This run uses the ASAP7 PDK with modified .lib files. The gates' delay, capacitance and power values were changed, so the results differ from those of the original ASAP7. The other PDK files (.lef, .gds, wire RC) are unchanged.

==> src/rtl/dec_arb_pkg.sv <==
// Shared types and constants for the round-robin decoder-select arbiter.
// The optional hold timeout is enabled with the DEC_ARB_TIMEOUT_EN macro.
package dec_arb_pkg;

    localparam int unsigned N_REQ = 8;
    localparam int unsigned IDX_W = 3;

    // Pointer value after reset so that requester 0 is searched first
    localparam logic [IDX_W-1:0] RST_LAST = IDX_W'(7);

    typedef enum logic [1:0] {
        ST_IDLE,
        ST_GRANT,
        ST_GAP
    } state_t;

endpackage

==> src/rtl/dec_grant_arbiter_rr_pick.sv <==
// Combinational round-robin search: first set request bit after `last`, wrapping.
module rr_pick
    import dec_arb_pkg::*;
(
    input  logic [N_REQ-1:0] req,
    input  logic [IDX_W-1:0] last,
    output logic [IDX_W-1:0] winner,
    output logic             any
);

    // Walk offsets from farthest to nearest so the nearest hit is written last
    always_comb begin
        winner = '0;
        any    = |req;
        for (int unsigned i = N_REQ; i >= 1; i--) begin
            if (req[IDX_W'(last + IDX_W'(i))]) begin
                winner = IDX_W'(last + IDX_W'(i));
            end
        end
    end

endmodule

==> config.mk <==
export PLATFORM = asap7
export DESIGN_NAME = rr_pick
export DESIGN_NICKNAME = d
export VERILOG_FILES = /design/src/rtl/dec_arb_pkg.sv /design/src/rtl/dec_grant_arbiter_rr_pick.sv
export SDC_FILE = /design/constraint.sdc
export NUM_CORES = 1
export LEC_CHECK = 0
export BUFFER_PORTS_ARGS = -buffer_cell BUFx3_ASAP7_75t_R
export CORE_ASPECT_RATIO = 1.1
export CORE_MARGIN = 2.5
export CORE_UTILIZATION = 30
export CORNER = TC
export DETAILED_ROUTE_END_ITERATION = 6
export PLACE_DENSITY = 0.61
export SLEW_MARGIN = 20
export SYNTH_ARGS = -nofsm -noshare
export SYNTH_HDL_FRONTEND = slang
export SYNTH_SLANG_ARGS = --single-unit
export TC_NLDM_LIB_FILES = /design/modified/asap7sc7p5t_AO_RVT_TT_nldm_211120.lib /design/modified/asap7sc7p5t_INVBUF_RVT_TT_nldm_220122.lib /design/modified/asap7sc7p5t_OA_RVT_TT_nldm_211120.lib /design/modified/asap7sc7p5t_SIMPLE_RVT_TT_nldm_211120.lib /design/modified/asap7sc7p5t_SEQ_RVT_TT_nldm_220123.lib
==> constraint.sdc <==
# times in ps, capacitances in fF
create_clock -name vclk -period 290
set_clock_uncertainty 20 [all_clocks]
set_input_delay 58 -clock vclk [all_inputs]
set_output_delay 58 -clock vclk [all_outputs]
set_load 1 [all_outputs]
==> asap7_excerpts/config.mk <==
# From asap7/config.mk (excerpt)
# The design's config.mk overrides what is set with ?=.
export DONT_USE_CELLS          = *x1p*_ASAP7* *xp*_ASAP7*
export DONT_USE_CELLS          += SDF* ICG*
export MIN_ROUTING_LAYER       ?= M2
export MIN_CLK_ROUTING_LAYER   ?= M4
export MAX_ROUTING_LAYER       ?= M7
==> asap7_excerpts/tech.lef <==
# From asap7/lef/asap7_tech_1x_201209.lef (excerpt)
LAYER M2
  TYPE ROUTING ;
  DIRECTION HORIZONTAL ;
  WIDTH 0.018 ;
  PITCH 0.045 0.036 ;
END M2
LAYER M3
  TYPE ROUTING ;
  DIRECTION VERTICAL ;
  PITCH 0.036 ;
  WIDTH 0.018 ;
END M3
LAYER M4
  TYPE ROUTING ;
  DIRECTION HORIZONTAL ;
  PITCH 0.048 ;
  WIDTH 0.024 ;
END M4
LAYER M5
  TYPE ROUTING ;
  DIRECTION VERTICAL ;
  PITCH 0.048 ;
  WIDTH 0.024 ;
END M5
LAYER M6
  TYPE ROUTING ;
  DIRECTION HORIZONTAL ;
  PITCH 0.064 ;
  WIDTH 0.032 ;
END M6
LAYER M7
  TYPE ROUTING ;
  DIRECTION VERTICAL ;
  PITCH 0.064 ;
  WIDTH 0.032 ;
  TYPE ROUTING ;
  DIRECTION VERTICAL ;
END M7
# From asap7/lef/asap7sc7p5t_28_R_1x_220121a.lef (excerpt)
SITE asap7sc7p5t
  CLASS CORE ;
  SIZE 0.054 BY 0.270 ;
END asap7sc7p5t
==> asap7_excerpts/setRC.tcl <==
# From asap7/setRC.tcl (excerpt)
# kohm/um and fF/um, for estimates until the routed wires are extracted.
set_layer_rc -layer M2 -resistance 4.62311E-02 -capacitance 1.84542E-01
set_layer_rc -layer M3 -resistance 3.63251E-02 -capacitance 1.53955E-01
set_layer_rc -layer M4 -resistance 2.03083E-02 -capacitance 1.89434E-01
set_layer_rc -layer M5 -resistance 1.93005E-02 -capacitance 1.71593E-01
set_layer_rc -layer M6 -resistance 1.18619E-02 -capacitance 1.76146E-01
set_layer_rc -layer M7 -resistance 1.25311E-02 -capacitance 1.47030E-01
set_wire_rc -signal -resistance 3.23151E-02 -capacitance 1.73323E-01
set_wire_rc -clock -resistance 5.13971E-02 -capacitance 1.44549E-01
==> asap7_excerpts/modified/cells.lib <==
/* Modified .lib (not the original ASAP7 values) */
/* An excerpt, not the whole library; the values are the modified ones that the flow read. Cells:
   for some kinds of gate, the type with the most instances after synthesis of run 1. It also covers
   part of the worst setup path after layout of run 1. Some of that path's arcs have their delay
   table, with only the index points near the path's slews and loads. Of an arc's conditions, only
   those that set its delay on the path are kept. The other tables are samples, cut to their first
   index points. Units and nominal conditions, the same in each file, are given once. Other cells,
   attributes and tables are omitted. */
/* /design/modified/asap7sc7p5t_AO_RVT_TT_nldm_211120.lib (modified) */
library (asap7sc7p5t_AO_RVT_TT_nldm_211120) {
  delay_model : table_lookup;
  capacitive_load_unit (1,ff);
  leakage_power_unit : "1pW";
  time_unit : "1ps";
  voltage_unit : "1V";
  nom_voltage : 0.7;
  lu_table_template (delay_template_7x7_x1) {
    variable_1 : input_net_transition;
    variable_2 : total_output_net_capacitance;
  }
  cell (AO211x2_ASAP7_75t_R) {
    area : 0.23328;
    pin (Y) {
      direction : output;
      function : "(A1 * A2) + (B) + (C)";
      timing () {
        related_pin : "C";
        timing_sense : positive_unate;
        timing_type : combinational;
        when : "(A1 * !A2 * !B)";
        cell_fall (delay_template_7x7_x1) {
          index_1 ("5, 10");
          index_2 ("1.44, 2.88, 5.76");
          values ( \
            "20.8475, 24.0405, 29.3171", \
            "21.9909, 25.1778, 30.4551" \
          );
        }
      }
    }
    pin (A1) {
      direction : input;
      capacitance : 1.00416;
    }
    pin (A2) {
      direction : input;
      capacitance : 0.946153;
    }
    pin (B) {
      direction : input;
      capacitance : 0.910349;
    }
    pin (C) {
      direction : input;
      capacitance : 0.954455;
    }
  }
  cell (AO21x1_ASAP7_75t_R) {
    area : 0.08748;
    leakage_power () {
      value : 217.186;
    }
    pin (Y) {
      direction : output;
      function : "(A1 * A2) + (B)";
    }
    pin (A1) {
      direction : input;
      capacitance : 0.617188;
    }
    pin (A2) {
      direction : input;
      capacitance : 0.632722;
    }
    pin (B) {
      direction : input;
      capacitance : 0.633518;
    }
  }
  cell (AO21x2_ASAP7_75t_R) {
    area : 0.10206;
    pin (Y) {
      direction : output;
      function : "(A1 * A2) + (B)";
      timing () {
        related_pin : "B";
        timing_sense : positive_unate;
        timing_type : combinational;
        when : "(!A1 * A2)";
        cell_fall (delay_template_7x7_x1) {
          index_1 ("5, 10");
          index_2 ("1.44, 2.88");
          values ( \
            "23.34, 26.5455", \
            "24.4991, 27.7034" \
          );
        }
      }
    }
    pin (A1) {
      direction : input;
      capacitance : 0.617536;
    }
    pin (A2) {
      direction : input;
      capacitance : 0.634698;
    }
    pin (B) {
      direction : input;
      capacitance : 0.635415;
    }
  }
  cell (AO221x2_ASAP7_75t_R) {
    area : 0.16038;
    pin (Y) {
      direction : output;
      function : "(A1 * A2) + (B1 * B2) + (C)";
      timing () {
        related_pin : "B1";
        timing_sense : positive_unate;
        timing_type : combinational;
        when : "(A1 * !A2 * B2 * !C)";
        cell_fall (delay_template_7x7_x1) {
          index_1 ("5, 10");
          index_2 ("1.44, 2.88");
          values ( \
            "30.8409, 34.6525", \
            "31.9833, 35.7883" \
          );
        }
      }
    }
    pin (A1) {
      direction : input;
      capacitance : 0.523199;
    }
    pin (A2) {
      direction : input;
      capacitance : 0.485219;
    }
    pin (B1) {
      direction : input;
      capacitance : 0.57449;
    }
    pin (B2) {
      direction : input;
      capacitance : 0.538035;
    }
    pin (C) {
      direction : input;
      capacitance : 0.534224;
    }
  }
}
/* /design/modified/asap7sc7p5t_INVBUF_RVT_TT_nldm_220122.lib (modified) */
library (asap7sc7p5t_INVBUF_RVT_TT_nldm_211120) {
  lu_table_template (delay_template_7x7_x1) {
    variable_1 : input_net_transition;
    variable_2 : total_output_net_capacitance;
  }
  cell (BUFx12f_ASAP7_75t_R) {
    area : 0.26244;
    pin (Y) {
      direction : output;
      function : "A";
      timing () {
        related_pin : "A";
        timing_sense : positive_unate;
        timing_type : combinational;
        cell_fall (delay_template_7x7_x1) {
          index_1 ("5, 10");
          index_2 ("5.76, 11.52");
          values ( \
            "10.402, 11.9127", \
            "11.5977, 13.1125" \
          );
        }
      }
    }
    pin (A) {
      direction : input;
      capacitance : 2.64745;
    }
  }
  cell (BUFx2_ASAP7_75t_R) {
    area : 0.0729;
    leakage_power () {
      value : 173.261;
    }
    pin (Y) {
      direction : output;
      function : "A";
    }
    pin (A) {
      direction : input;
      capacitance : 0.603735;
    }
  }
  cell (BUFx3_ASAP7_75t_R) {
    area : 0.08748;
    pin (Y) {
      direction : output;
      function : "A";
      timing () {
        related_pin : "A";
        timing_sense : positive_unate;
        timing_type : combinational;
        cell_fall (delay_template_7x7_x1) {
          index_1 ("5, 10, 20, 40");
          index_2 ("1.44, 2.88");
          values ( \
            "10.6493, 12.0747", \
            "11.7331, 13.1625", \
            "14.0944, 15.5113", \
            "18.0663, 19.5569" \
          );
        }
      }
    }
    pin (A) {
      direction : input;
      capacitance : 0.711437;
    }
  }
  cell (INVx1_ASAP7_75t_R) {
    area : 0.04374;
    leakage_power () {
      value : 104.364;
    }
    pin (Y) {
      direction : output;
      function : "!A";
      timing () {
        related_pin : "A";
        timing_sense : negative_unate;
        timing_type : combinational;
        cell_rise (delay_template_7x7_x1) {
          index_1 ("5, 10");
          index_2 ("0.72, 1.44, 2.88");
          values ( \
            "4.90408, 6.98729, 11.0586", \
            "6.17655, 8.24729, 12.2922" \
          );
        }
      }
    }
    pin (A) {
      direction : input;
      capacitance : 0.564134;
    }
  }
}
/* /design/modified/asap7sc7p5t_OA_RVT_TT_nldm_211120.lib (modified) */
library (asap7sc7p5t_OA_RVT_TT_nldm_211120) {
  lu_table_template (delay_template_7x7_x1) {
    variable_1 : input_net_transition;
    variable_2 : total_output_net_capacitance;
  }
  power_lut_template (power_template_7x7_x1) {
    variable_1 : input_transition_time;
    variable_2 : total_output_net_capacitance;
  }
  cell (OA211x2_ASAP7_75t_R) {
    area : 0.11664;
    leakage_power () {
      value : 402.453;
    }
    pin (Y) {
      direction : output;
      function : "(A1 * B * C) + (A2 * B * C)";
      timing () {
        related_pin : "A1";
        timing_sense : positive_unate;
        timing_type : combinational;
        cell_fall (delay_template_7x7_x1) {
          index_1 ("10, 20");
          index_2 ("1.44, 2.88");
          values ( \
            "19.0841, 21.3646", \
            "20.4429, 22.7354" \
          );
        }
      }
      internal_power () {
        related_pin : "C";
        when : "(!A1 * A2 * B)";
        rise_power (power_template_7x7_x1) {
          index_1 ("5, 10");
          index_2 ("1.44, 2.88");
          values ( \
            "0.156908, 0.162062", \
            "0.155264, 0.160534" \
          );
        }
      }
    }
    pin (A1) {
      direction : input;
      capacitance : 0.619877;
    }
    pin (A2) {
      direction : input;
      capacitance : 0.656473;
    }
    pin (B) {
      direction : input;
      capacitance : 0.500141;
    }
    pin (C) {
      direction : input;
      capacitance : 0.513657;
    }
  }
}
/* /design/modified/asap7sc7p5t_SIMPLE_RVT_TT_nldm_211120.lib (modified) */
library (asap7sc7p5t_SIMPLE_RVT_TT_nldm_211120) {
  lu_table_template (delay_template_7x7_x1) {
    variable_1 : input_net_transition;
    variable_2 : total_output_net_capacitance;
  }
  power_lut_template (power_template_7x7_x1) {
    variable_1 : input_transition_time;
    variable_2 : total_output_net_capacitance;
  }
  cell (AND2x2_ASAP7_75t_R) {
    area : 0.08748;
    leakage_power () {
      value : 301.07;
    }
    pin (Y) {
      direction : output;
      function : "(A * B)";
    }
    pin (A) {
      direction : input;
      capacitance : 0.555825;
    }
    pin (B) {
      direction : input;
      capacitance : 0.60527;
    }
  }
  cell (AND2x4_ASAP7_75t_R) {
    area : 0.1458;
    pin (Y) {
      direction : output;
      function : "(A * B)";
      timing () {
        related_pin : "B";
        timing_sense : positive_unate;
        timing_type : combinational;
        cell_fall (delay_template_7x7_x1) {
          index_1 ("5, 10");
          index_2 ("2.88, 5.76");
          values ( \
            "17.7667, 20.7078", \
            "19.3545, 22.3279" \
          );
        }
      }
    }
    pin (A) {
      direction : input;
      capacitance : 1.17624;
    }
    pin (B) {
      direction : input;
      capacitance : 1.13438;
    }
  }
  cell (NAND2x1_ASAP7_75t_R) {
    area : 0.08748;
    leakage_power () {
      value : 128.642;
    }
    pin (Y) {
      direction : output;
      function : "(!A) + (!B)";
      timing () {
        related_pin : "A";
        timing_sense : negative_unate;
        timing_type : combinational;
        cell_rise (delay_template_7x7_x1) {
          index_1 ("5, 10, 20");
          index_2 ("0.72, 1.44, 2.88");
          values ( \
            "6.95266, 8.93867, 12.8123", \
            "8.10197, 10.1532, 14.0139", \
            "10.553, 12.5655, 16.474" \
          );
        }
      }
      internal_power () {
        related_pin : "B";
        rise_power (power_template_7x7_x1) {
          index_1 ("5, 10");
          index_2 ("0.72, 1.44");
          values ( \
            "0.195834, 0.203624", \
            "0.18813, 0.194233" \
          );
        }
      }
    }
    pin (A) {
      direction : input;
      capacitance : 1.29714;
    }
    pin (B) {
      direction : input;
      capacitance : 1.29733;
    }
  }
  cell (NOR2x1_ASAP7_75t_R) {
    area : 0.08748;
    leakage_power () {
      value : 143.61;
    }
    pin (Y) {
      direction : output;
      function : "(!A * !B)";
      timing () {
        related_pin : "A";
        timing_sense : negative_unate;
        timing_type : combinational;
        cell_rise (delay_template_7x7_x1) {
          index_1 ("5, 10, 20");
          index_2 ("0.72, 1.44, 2.88");
          values ( \
            "5.41275, 7.04902, 10.2725", \
            "6.28966, 7.93885, 11.1791", \
            "7.68195, 9.51706, 12.7747" \
          );
        }
      }
    }
    pin (A) {
      direction : input;
      capacitance : 1.24169;
    }
    pin (B) {
      direction : input;
      capacitance : 1.2613;
    }
  }
  cell (OR3x1_ASAP7_75t_R) {
    area : 0.08748;
    leakage_power () {
      value : 179.791;
    }
    pin (Y) {
      direction : output;
      function : "(A) + (B) + (C)";
      timing () {
        related_pin : "A";
        timing_sense : positive_unate;
        timing_type : combinational;
        cell_rise (delay_template_7x7_x1) {
          index_1 ("5, 10, 20");
          index_2 ("0.72, 1.44, 2.88");
          values ( \
            "11.442, 14.0739, 19.0754", \
            "12.8831, 15.51, 20.5194", \
            "15.3556, 17.9889, 23.0038" \
          );
        }
      }
      internal_power () {
        related_pin : "C";
        rise_power (power_template_7x7_x1) {
          index_1 ("5, 10, 20");
          index_2 ("0.72, 1.44, 2.88");
          values ( \
            "0.0792107, 0.0825248, 0.0853841", \
            "0.0762902, 0.0795427, 0.0829209", \
            "0.0732504, 0.0757936, 0.078573" \
          );
        }
      }
    }
    pin (A) {
      direction : input;
      capacitance : 0.520528;
    }
    pin (B) {
      direction : input;
      capacitance : 0.486695;
    }
    pin (C) {
      direction : input;
      capacitance : 0.486946;
    }
  }
  cell (XNOR2x2_ASAP7_75t_R) {
    area : 0.16038;
    leakage_power () {
      value : 456.516;
    }
    pin (Y) {
      direction : output;
      function : "(A * B) + (!A * !B)";
      timing () {
        related_pin : "A";
        timing_sense : positive_unate;
        timing_type : combinational;
        when : "B";
        cell_rise (delay_template_7x7_x1) {
          index_1 ("5, 10");
          index_2 ("1.44, 2.88, 5.76");
          values ( \
            "11.8424, 13.8409, 17.2731", \
            "12.4668, 14.4651, 17.8979" \
          );
        }
      }
    }
    pin (A) {
      direction : input;
      capacitance : 1.05047;
    }
    pin (B) {
      direction : input;
      capacitance : 1.01558;
    }
  }
}
The following results are with the modified .lib, not the original.
[Word level (Yosys, flattened, before mapping)]
Cells that the tools add are included.
Cells by class
  reduce and logical (&&, ||, !) cells: 1
  $lt $le $gt $ge: 8
  multiplexer cells: 24
  add/sub/neg operators: 7
Operator list (number)
  3-bit by 4-bit < comparator with 1-bit output, second input constant: 8
  1-bit binary-select mux with 3-bit select: 8
  3-bit two-way mux: 8
  3-bit adder, second input constant: 4
  1-bit two-way mux: 8
  8-bit OR reduction: 1
  3-bit by 2-bit adder with 3-bit output, second input constant: 2
  3-bit by 1-bit adder with 3-bit output, second input constant: 1
Storage, ports and cells
  register bits: 0
  output and inout bits: 4
  input bits: 11
  logic and storage cells: 40

[Logic depth before layout (Yosys ltp)]
Gate-level depths: netlist of run 1.
  depth after elaboration: 10
  mapped depth: 9
  mapped depth without buffers: 7

[Least setup slack after synthesis of run 1]
OpenSTA, ideal clock, no wires.
  kind: input to output
  from: input port last[2]
  to: output port winner[1]
  data arrival time: 237.4 ps
  buffers on the path: 1
  data required time: 212.0 ps
  path slack: -25.4 ps
  cell stages on the path: 8
  cells stage by stage: BUFx3 -> INVx4 -> AND2x2 -> AO22x2 -> AO221x2 -> OA211x2 -> AO211x2 -> AO221x2
On the way
  cells in the longest elaborated chain, start to end: 10
  elaborated cells between the ends (all ways): 31
  classes of those cells: 7 x add/sub; 24 x mux
Ends and longest elaborated chain
  from (decl): line dec_grant_arbiter_rr_pick.sv:6  | input logic [IDX_W-1:0] last,
  3-bit adder / 1-bit binary-select mux with 3-bit select (equally long branches): line dec_grant_arbiter_rr_pick.sv:16  | if (req[IDX_W'(last + IDX_W'(i))]) begin
  1-bit binary-select mux with 3-bit select / 1-bit two-way mux (equally long branches): line dec_grant_arbiter_rr_pick.sv:16
  1-bit two-way mux (not written as such) / 3-bit two-way mux (equally long branches): line dec_grant_arbiter_rr_pick.sv:16
  3-bit two-way mux (6 in series): line dec_grant_arbiter_rr_pick.sv:16
  3-bit two-way mux *: line dec_grant_arbiter_rr_pick.sv:16
  to (decl): line dec_grant_arbiter_rr_pick.sv:7  | output logic [IDX_W-1:0] winner,
Mark *: on every way between the ends. The rest lies on a longest branch, timed or not. The select of a mux whose other input is x is not followed.

[Worst setup path after layout of run 1]
  from: input port last[0]
  to: output port winner[1]
On the way
  cells in the longest elaborated chain, start to end: 10
  elaborated cells between the ends (all ways): 31
  classes of those cells: 7 x add/sub; 24 x mux
Ends and longest elaborated chain (line)
  3-bit adder / 1-bit binary-select mux with 3-bit select (equally long branches): dec_grant_arbiter_rr_pick.sv:16, dec_grant_arbiter_rr_pick.sv:17
  1-bit binary-select mux with 3-bit select / 1-bit two-way mux (equally long branches): dec_grant_arbiter_rr_pick.sv:16
  1-bit two-way mux (not written as such) / 3-bit two-way mux (equally long branches): dec_grant_arbiter_rr_pick.sv:16
  3-bit two-way mux (6 in series): dec_grant_arbiter_rr_pick.sv:16
  3-bit two-way mux *: dec_grant_arbiter_rr_pick.sv:16
Marks and branches as above.

[The excerpt's cells in the synthesized netlist of run 1]
Instances and area
  OA211x2: number 18, area 2.100 µm²
  NAND2x1: number 10, area 0.875 µm²
  OR3x1: number 10, area 0.875 µm²
  INVx1: number 9, area 0.394 µm²
  AND2x2: number 7, area 0.612 µm²
  XNOR2x2: number 5, area 0.802 µm²
  AO21x1: number 5, area 0.437 µm²
  NOR2x1: number 4, area 0.350 µm²
  BUFx2: number 4, area 0.292 µm²
  AO221x2: number 2, area 0.321 µm²
  BUFx12f: number 1, area 0.262 µm²
  AO211x2: number 1, area 0.233 µm²
  AND2x4: number 1, area 0.146 µm²
  AO21x2: number 1, area 0.102 µm²
  BUFx3: number 1, area 0.087 µm²
  other types (16): number 35, area 4.141 µm²
  total: number 114, area 12.028 µm²

[Cell delays on the worst setup path of the routed design of run 1]
Extracted parasitics: loads include the wires, and delays are computed at the effective capacitance, not at the whole load.
Launch
  kind: input to output
  arrival at the input port: 58.0 ps
Arc by arc
  BUFx12f: pins A->Y, edges fall->fall, input wire delay 0.4 ps, input transition 1.2 ps, fanout 4, load 4.81 fF, arc delay 9.1 ps, arrival at the output 67.5 ps
  AND2x4: pins B->Y, edges fall->fall, input wire delay 0.4 ps, input transition 5.3 ps, fanout 2, load 1.48 fF, arc delay 16.4 ps, arrival at the output 84.3 ps
  AO21x2: pins B->Y, edges fall->fall, input wire delay 0.1 ps, input transition 7.1 ps, fanout 2, load 1.65 fF, arc delay 24.3 ps, arrival at the output 108.7 ps
  AO22x2: pins B2->Y, edges fall->fall, input wire delay 0.1 ps, input transition 11.2 ps, fanout 2, load 1.29 fF, arc delay 24.6 ps, arrival at the output 133.4 ps
  AO221x2: pins C->Y, edges fall->fall, input wire delay 0.1 ps, input transition 10.1 ps, fanout 3, load 2.23 fF, arc delay 36.3 ps, arrival at the output 169.7 ps
  OA211x2: pins A1->Y, edges fall->fall, input wire delay 0.1 ps, input transition 16.0 ps, fanout 1, load 1.05 fF, arc delay 19.3 ps, arrival at the output 189.1 ps
  AO211x2: pins C->Y, edges fall->fall, input wire delay 0.1 ps, input transition 8.1 ps, fanout 1, load 0.70 fF, arc delay 19.9 ps, arrival at the output 209.1 ps
  AO221x2: pins B1->Y, edges fall->fall, input wire delay 0.1 ps, input transition 7.4 ps, fanout 1, load 0.82 fF, arc delay 29.7 ps, arrival at the output 238.9 ps
  BUFx3: pins A->Y, edges fall->fall, input wire delay 0.1 ps, input transition 11.1 ps, fanout 1, load 1.19 fF, arc delay 11.7 ps, arrival at the output 250.7 ps
End of the path
  data arrival time: 250.8 ps
  data required time: 212.0 ps
  path slack: -38.8 ps

The following results are with the modified .lib, not the original.
==> metrics.txt, run 1 <==
result of the run=finished with violations; violated checks=setup timing; post-synth net total=125; RD Place Congestion=0.4764; total area of multi-input combinational cells=10.76 sq um; starting utilization of the core area=32.31%; area of all sequential standard cells=0 sq um; Synth-to-Final Area Change=57.10%; number of pins exceeding their max-slew limit in the final report=0; die boundary height=11.64 um; DRT iter0 DRCs=39; Nets=186; critical hold path startpoint=req[3]; final hold viol count=0; total standard cell area after synthesis=12.03 sq um; worst rel slew slack=88.86%; routed length per instance=1.489 um; Final min period=328.8 ps; total wire length=326 um; CP endpoint kind=output pin; Vias=1271; Pre-Repair DR Iteration Count=2; Antenna Diode Count=0; overall track demand over capacity in global routing=2.981%; sequential-to-total area share from yosys stat=0%; overflow left after global routing=0; power per cell area=4710 nW/um^2; number of global-route vias before repair=1236; setup repair after global routing missed its margin=yes; standard-cell rows=23; layout clock buffer count=0; area fraction in and, or, nand and nor cells after synthesis=31.27%; Max Freq=3.041 GHz; DP Wirelength=300.8 um; pre-CTS setup slack=-44.27 ps; pin slew with the least headroom to its limit=35.63 ps; instance area at placement=18.17 sq um; LEAKAGE=27.96 nW; first-pass GRT wire length=534 um; fraction of the mapped netlist area in adder cells=0%; remaining routing DRC violations=0; Final setup violation count=3; pin count of the biggest net entering global routing=10; worst setup path class=input pin to output pin; Fillers=205; worst min-delay path endpoint=any; required time at the endpoint of the critical path=212 ps; via density per instance=5.804; Detail Route M3 WL=183 um; yosys synthesis warning count=1; Seq Cell Count=0; Final Worst Setup Slack=-38.79 ps; Routed M2 length=106 um; ratio of cells with drive above 1 in the final layout=65.32%; post-layout utilization of the core=50.76%; max-cap violations=0; M4 Wirelength=31 um; area of the die=128.5 sq um; portion of the clock cycle consumed by the worst path in the final layout=113.4%; Hold Path Cell Cnt=3; compound-gate portion of the synthesized area=49.70%; launching element type of the critical path=input pin; number of standard cells after synthesis=114; mean instance size in the synthesized netlist=0.1055 sq um; # IOs=15; type of the tightest min-delay check=input pin to output pin; main combinational cell family by area after synthesis=compound AO/OA/AOI/OAI gates; number of port buffers=15; critical path data arrival time=251 ps; antenna violation net count after detailed routing=0; xor and xnor area share after synthesis=8.000%; maximum vdd drop=972.2 uV; largest fanout of any net on the critical path=4; count of unique library cells instantiated by Yosys=31; chip width=11.04 um; finished layout cell area=18.90 sq um; core region area=37.22 sq um
layout make-up:
class,instances,share of cell area [%]
inverter,11,2.932
multi-input combinational,96,56.94
tap,46,7.099
timing repair buffer,66,33.02
cells in the mapped netlist:
cell type | count | area, sq um
OA221x2_ASAP7_75t_R | 1 | 0.2333
OR2x2_ASAP7_75t_R | 3 | 0.2624
AO211x2_ASAP7_75t_R | 1 | 0.2333
OA21x2_ASAP7_75t_R | 3 | 0.3062
OR4x1_ASAP7_75t_R | 1 | 0.1021
AND2x4_ASAP7_75t_R | 1 | 0.1458
OR3x1_ASAP7_75t_R | 10 | 0.8748
INVx4_ASAP7_75t_R | 1 | 0.08748
NAND2x1_ASAP7_75t_R | 10 | 0.8748
AND3x1_ASAP7_75t_R | 3 | 0.2624
AO22x2_ASAP7_75t_R | 1 | 0.1458
NOR3x1_ASAP7_75t_R | 1 | 0.1604
AO221x2_ASAP7_75t_R | 2 | 0.3208
AOI21x1_ASAP7_75t_R | 3 | 0.3499
AO221x1_ASAP7_75t_R | 1 | 0.1458
AO21x1_ASAP7_75t_R | 5 | 0.4374
INVx1_ASAP7_75t_R | 9 | 0.3937
XNOR2x2_ASAP7_75t_R | 5 | 0.8019
OR5x1_ASAP7_75t_R | 1 | 0.1166
OA211x2_ASAP7_75t_R | 18 | 2.100
BUFx2_ASAP7_75t_R | 4 | 0.2916
NOR2x1_ASAP7_75t_R | 4 | 0.3499
AOI22x1_ASAP7_75t_R | 3 | 0.4374
AND2x2_ASAP7_75t_R | 7 | 0.6124
BUFx6f_ASAP7_75t_R | 1 | 0.1458
AO21x2_ASAP7_75t_R | 1 | 0.1021
BUFx3_ASAP7_75t_R | 1 | 0.08748
INVx2_ASAP7_75t_R | 1 | 0.05832
XOR2x2_ASAP7_75t_R | 1 | 0.1604
OAI21x1_ASAP7_75t_R | 10 | 1.166
BUFx12f_ASAP7_75t_R | 1 | 0.2624
cell usage in the layout, fill, tap and decap left out, drive strengths merged:
cell type / count
AOI22: 3
NOR3: 1
AO22: 1
XNOR2: 5
OA211: 18
OR2: 3
AOI21: 3
OAI21: 10
NOR2: 4
AND2: 8
AO221: 3
AO21: 6
BUF: 66
AO211: 1
NAND2: 10
AND3: 3
OA21: 3
INV: 11
OR3: 10
XOR2: 1
OR4: 1
OA221: 1
OR5: 1
power by group:
part            total, W  switching [W]  internal [W]
sequential             0              0             0
clock                  0              0             0
combinational  0.0000890      0.0000448     0.0000441
kinds of logic (layout without fill, tap and decap cells):
family,count (synthesis),in the layout
compound gates,49,49
simple gates,41,41
buf+inv,18,77
xor+xnor,6,6
per-stage QoR:
step | std cells | power, W | TNS [ps] | hold slack, ps
after global placement | 216 | 0.00008543 | -118.6 | 130.0
after global routing | 219 | 0.00009306 | -116.1 | 129.6
after CTS | 216 | 0.00008786 | -110.1 | 128.5
final | 219 | 0.00008900 | -103.6 | 128.4
after floorplan | 114 | 0.00005911 | -44.35 | 118.5
after detailed placement | 216 | 0.00008689 | -125.0 | 129.9
routing by layer:
metal / global-route usage (%) / share of wire, %
M7: 0 / 0
M6: 0 / 0
M5: 0.1581 / 1.5
M2: 5.741 / 33
M3: 7.113 / 56
M4: 1.087 / 9.5
worst max-delay path, stage by stage:
cell and delay, ps:
BUFx12f_ASAP7_75t_R 9, AND2x4_ASAP7_75t_R 16, AO21x2_ASAP7_75t_R 24, AO22x2_ASAP7_75t_R 25, AO221x2_ASAP7_75t_R 36, OA211x2_ASAP7_75t_R 19
AO211x2_ASAP7_75t_R 20, AO221x2_ASAP7_75t_R 30, BUFx3_ASAP7_75t_R 12
what timing repair did:
action,4_1_cts,5_1_grt
endpoints found under the hold margin,0,0
pin swaps,8,11
endpoints found under the setup margin,3,3
resized for setup,6,3
setup buffers,0,3
hold buffers,0,0
worst max-delay path by stage:
stage | startpoint | depth (start not counted) | end
after floorplan | last[0] | 7 | winner[1]
after global placement | last[0] | 9 | winner[1]
after detailed placement | last[0] | 9 | winner[1]
after CTS | req[3] | 9 | winner[1]
after global routing | last[0] | 9 | winner[1]
final | last[0] | 9 | winner[1]
(Power assumes the default switching activity.)
==> run 2, diff against run 1 <==
--- a/config.mk
+++ b/config.mk
@@ -5,6 +5,7 @@
 export SDC_FILE = /design/constraint.sdc
 export NUM_CORES = 1
 export LEC_CHECK = 0
+export ABC_AREA = 1
 export BUFFER_PORTS_ARGS = -buffer_cell BUFx3_ASAP7_75t_R
 export CORE_ASPECT_RATIO = 1.1
 export CORE_MARGIN = 2.5
@@ -12,6 +13,7 @@
 export CORNER = TC
 export DETAILED_ROUTE_END_ITERATION = 6
 export PLACE_DENSITY = 0.61
+export SKIP_LAST_GASP = 1
 export SLEW_MARGIN = 20
 export SYNTH_ARGS = -nofsm -noshare
 export SYNTH_HDL_FRONTEND = slang
The following results are with the modified .lib, not the original.
==> metrics.txt, run 2 <==
worst setup path class=input pin to output pin; Synth-to-Final Area Change=29.17%; layout clock buffer count=0; most used standard cells in the synthesized netlist=NOR2x1_ASAP7_75t_R (41), OAI21x1_ASAP7_75t_R (34), NAND2x1_ASAP7_75t_R (8), INVx1_ASAP7_75t_R (7); area of all sequential standard cells=0 sq um; maximum vdd drop=943.0 uV; number of global-route vias before repair=1105; die boundary height=11.98 um; max-cap violations=0; most common cell after layout, fill and taps aside=NOR2x1_ASAP7_75t_R; overall track demand over capacity in global routing=2.587%; worst rel slew slack=90.64%; remaining routing DRC violations=0; total standard cell area after synthesis=13.30 sq um; antenna violation net count after detailed routing=0; core region area=42.28 sq um; total wire length=285 um; Top delay family on crit path=simple AND/OR/NAND/NOR gates; number of pins exceeding their max-slew limit in the final report=0; Crit-path slowest cell=AO21x1_ASAP7_75t_R; critical hold path startpoint=req[3]; Critical Path Start=last[0]; first-pass GRT wire length=490 um; portion of the clock cycle consumed by the worst path in the final layout=97.91%; Pre-Repair DR Iteration Count=2; count of unique library cells instantiated by Yosys=21; required time at the endpoint of the critical path=212 ps; Post-Route Hold Slack=131.0 ps; final sum of negative setup slack=0 ps; area share of the leading cell type in the synthesized netlist=29.82%; Seq Cell Count=0; sum of buffers and inverters on the critical path=4; Vias=1118; type of the tightest min-delay check=input pin to output pin; cell with the most instances after synthesis=NOR2x1_ASAP7_75t_R; cell type contributing the most total cell area after synthesis=OAI21x1_ASAP7_75t_R; worst min-delay path endpoint=any; cell types with the largest area share after synthesis=OAI21x1_ASAP7_75t_R (30%), NOR2x1_ASAP7_75t_R (27%), NAND2x1_ASAP7_75t_R (5.3%); routed length per instance=1.397 um; Final setup violation count=0; starting utilization of the core area=31.45%; Routed M2 length=101 um; Final min period=283.9 ps; ratio of cells with drive above 1 in the final layout=35.71%; Fillers=232; launching element type of the critical path=input pin; yosys synthesis warning count=1; result of the run=finished clean; Antenna Diode Count=0; chip width=11.35 um; standard-cell rows=25; RD Place Congestion=0.4786; number of standard cells after synthesis=127; Hold Path Cell Cnt=3; overflow left after global routing=0; CP endpoint kind=output pin; critical path data arrival time=206 ps; Nets=167; via density per instance=5.480; # IOs=15; largest stage delay on the critical path=23 ps; cells traversed along the worst timing path=BUFx3 -> BUFx6f -> NOR2x1 -> OAI21x1 -> NAND2x2 -> OR2x6 -> AND2x4 -> INVx2 -> AO21x1 -> OAI21x1 -> BUFx3; power per cell area=5969 nW/um^2; post-synth net total=138; Detail Route M3 WL=151 um; Max Freq=3.522 GHz; sequential-to-total area share from yosys stat=0%; most frequent cells in the layout=NOR2x1_ASAP7_75t_R (40), OAI21x1_ASAP7_75t_R (34), BUFx3_ASAP7_75t_R (29), NAND2x1_ASAP7_75t_R (7), INVx1_ASAP7_75t_R (5); number of port buffers=15; area of the die=136.0 sq um; pin count of the biggest net entering global routing=10; DP Wirelength=270.1 um; hold-fix buffers at CTS=0; M4 Wirelength=24 um; mean instance size in the synthesized netlist=0.1047 sq um; pin slew with the least headroom to its limit=29.94 ps; final hold viol count=0; DRT iter0 DRCs=35; largest fanout of any net on the critical path=8; LEAKAGE=22.43 nW
-- run 2: layer usage --
metal / up-vias / GRT usage (%) / part of all wire, %
M7: - / 0 / 0
M6: 0 / 0 / 0
M5: 0 / 0.3523 / 2.8
M4: 6 / 0.6314 / 8.4
M3: 52 / 5.713 / 53
M2: 587 / 5.570 / 35
M1: 473 / - / -
-- run 2: worst max-delay path by stage --
stage	endpoint	slack, ps	depth (start not counted)
finish	winner[1]	6	11
global route	winner[1]	-0.07	13
CTS	winner[1]	2	10
detailed placement	winner[1]	2	10
global placement	winner[1]	3	10
floorplan	winner[1]	17	9
-- run 2: stage by stage --
| stage | cell area, sq um | setup WS, ps | util [%] | instances | power [W] |
|---|---|---|---|---|---|
| after floorplan | 13.30 | 17.42 | - | 127 | 0.00008256 |
| after global placement | 16.69 | 3.356 | 39.48 | 201 | 0.00009900 |
| after detailed placement | 16.69 | 1.851 | 39.48 | 201 | 0.0001001 |
| after CTS | 16.69 | 1.826 | 39.48 | 201 | 0.0001002 |
| after global routing | 17.18 | -0.07420 | 40.62 | 204 | 0.0001082 |
| final | 17.18 | 6.070 | 40.62 | 204 | 0.0001025 |
-- run 2: logic make-up (layout without fill, tap and decap cells) --
logic type / count (synthesis) / count (layout) / synth area share (%)
XOR/XNOR: 5 / 5 / 6.031
AO/OA/AOI/OAI: 43 / 43 / 36.95
buffers and inverters: 15 / 42 / 8.662
AND/OR/NAND/NOR: 64 / 64 / 48.36
-- run 2: report_power, final --
group	total (W)	internal (W)	switching (W)
registers	0	0	0
logic	0.000103	0.0000358	0.0000667
clock network	0	0	0
total	0.000103	0.0000358	0.0000667
-- run 2: layout make-up --
type	instances	area (sq um)	share of cell area [%]
Multi-Input combinational cell	112	12.26	71.39
Timing Repair Buffer	32	2.916	16.98
Tap cell	50	1.458	8.489
Inverter	10	0.5395	3.141
-- run 2: tightest hold or removal path: stages --
cell,delay [ps]
BUFx3_ASAP7_75t_R,9
OR5x1_ASAP7_75t_R,15
BUFx3_ASAP7_75t_R,10
-- run 2: repair_timing --
item / in CTS / in global routing
setup endpoints to repair: 0 / 3
setup buffers: 0 / 3
gates resized for setup: 0 / 7
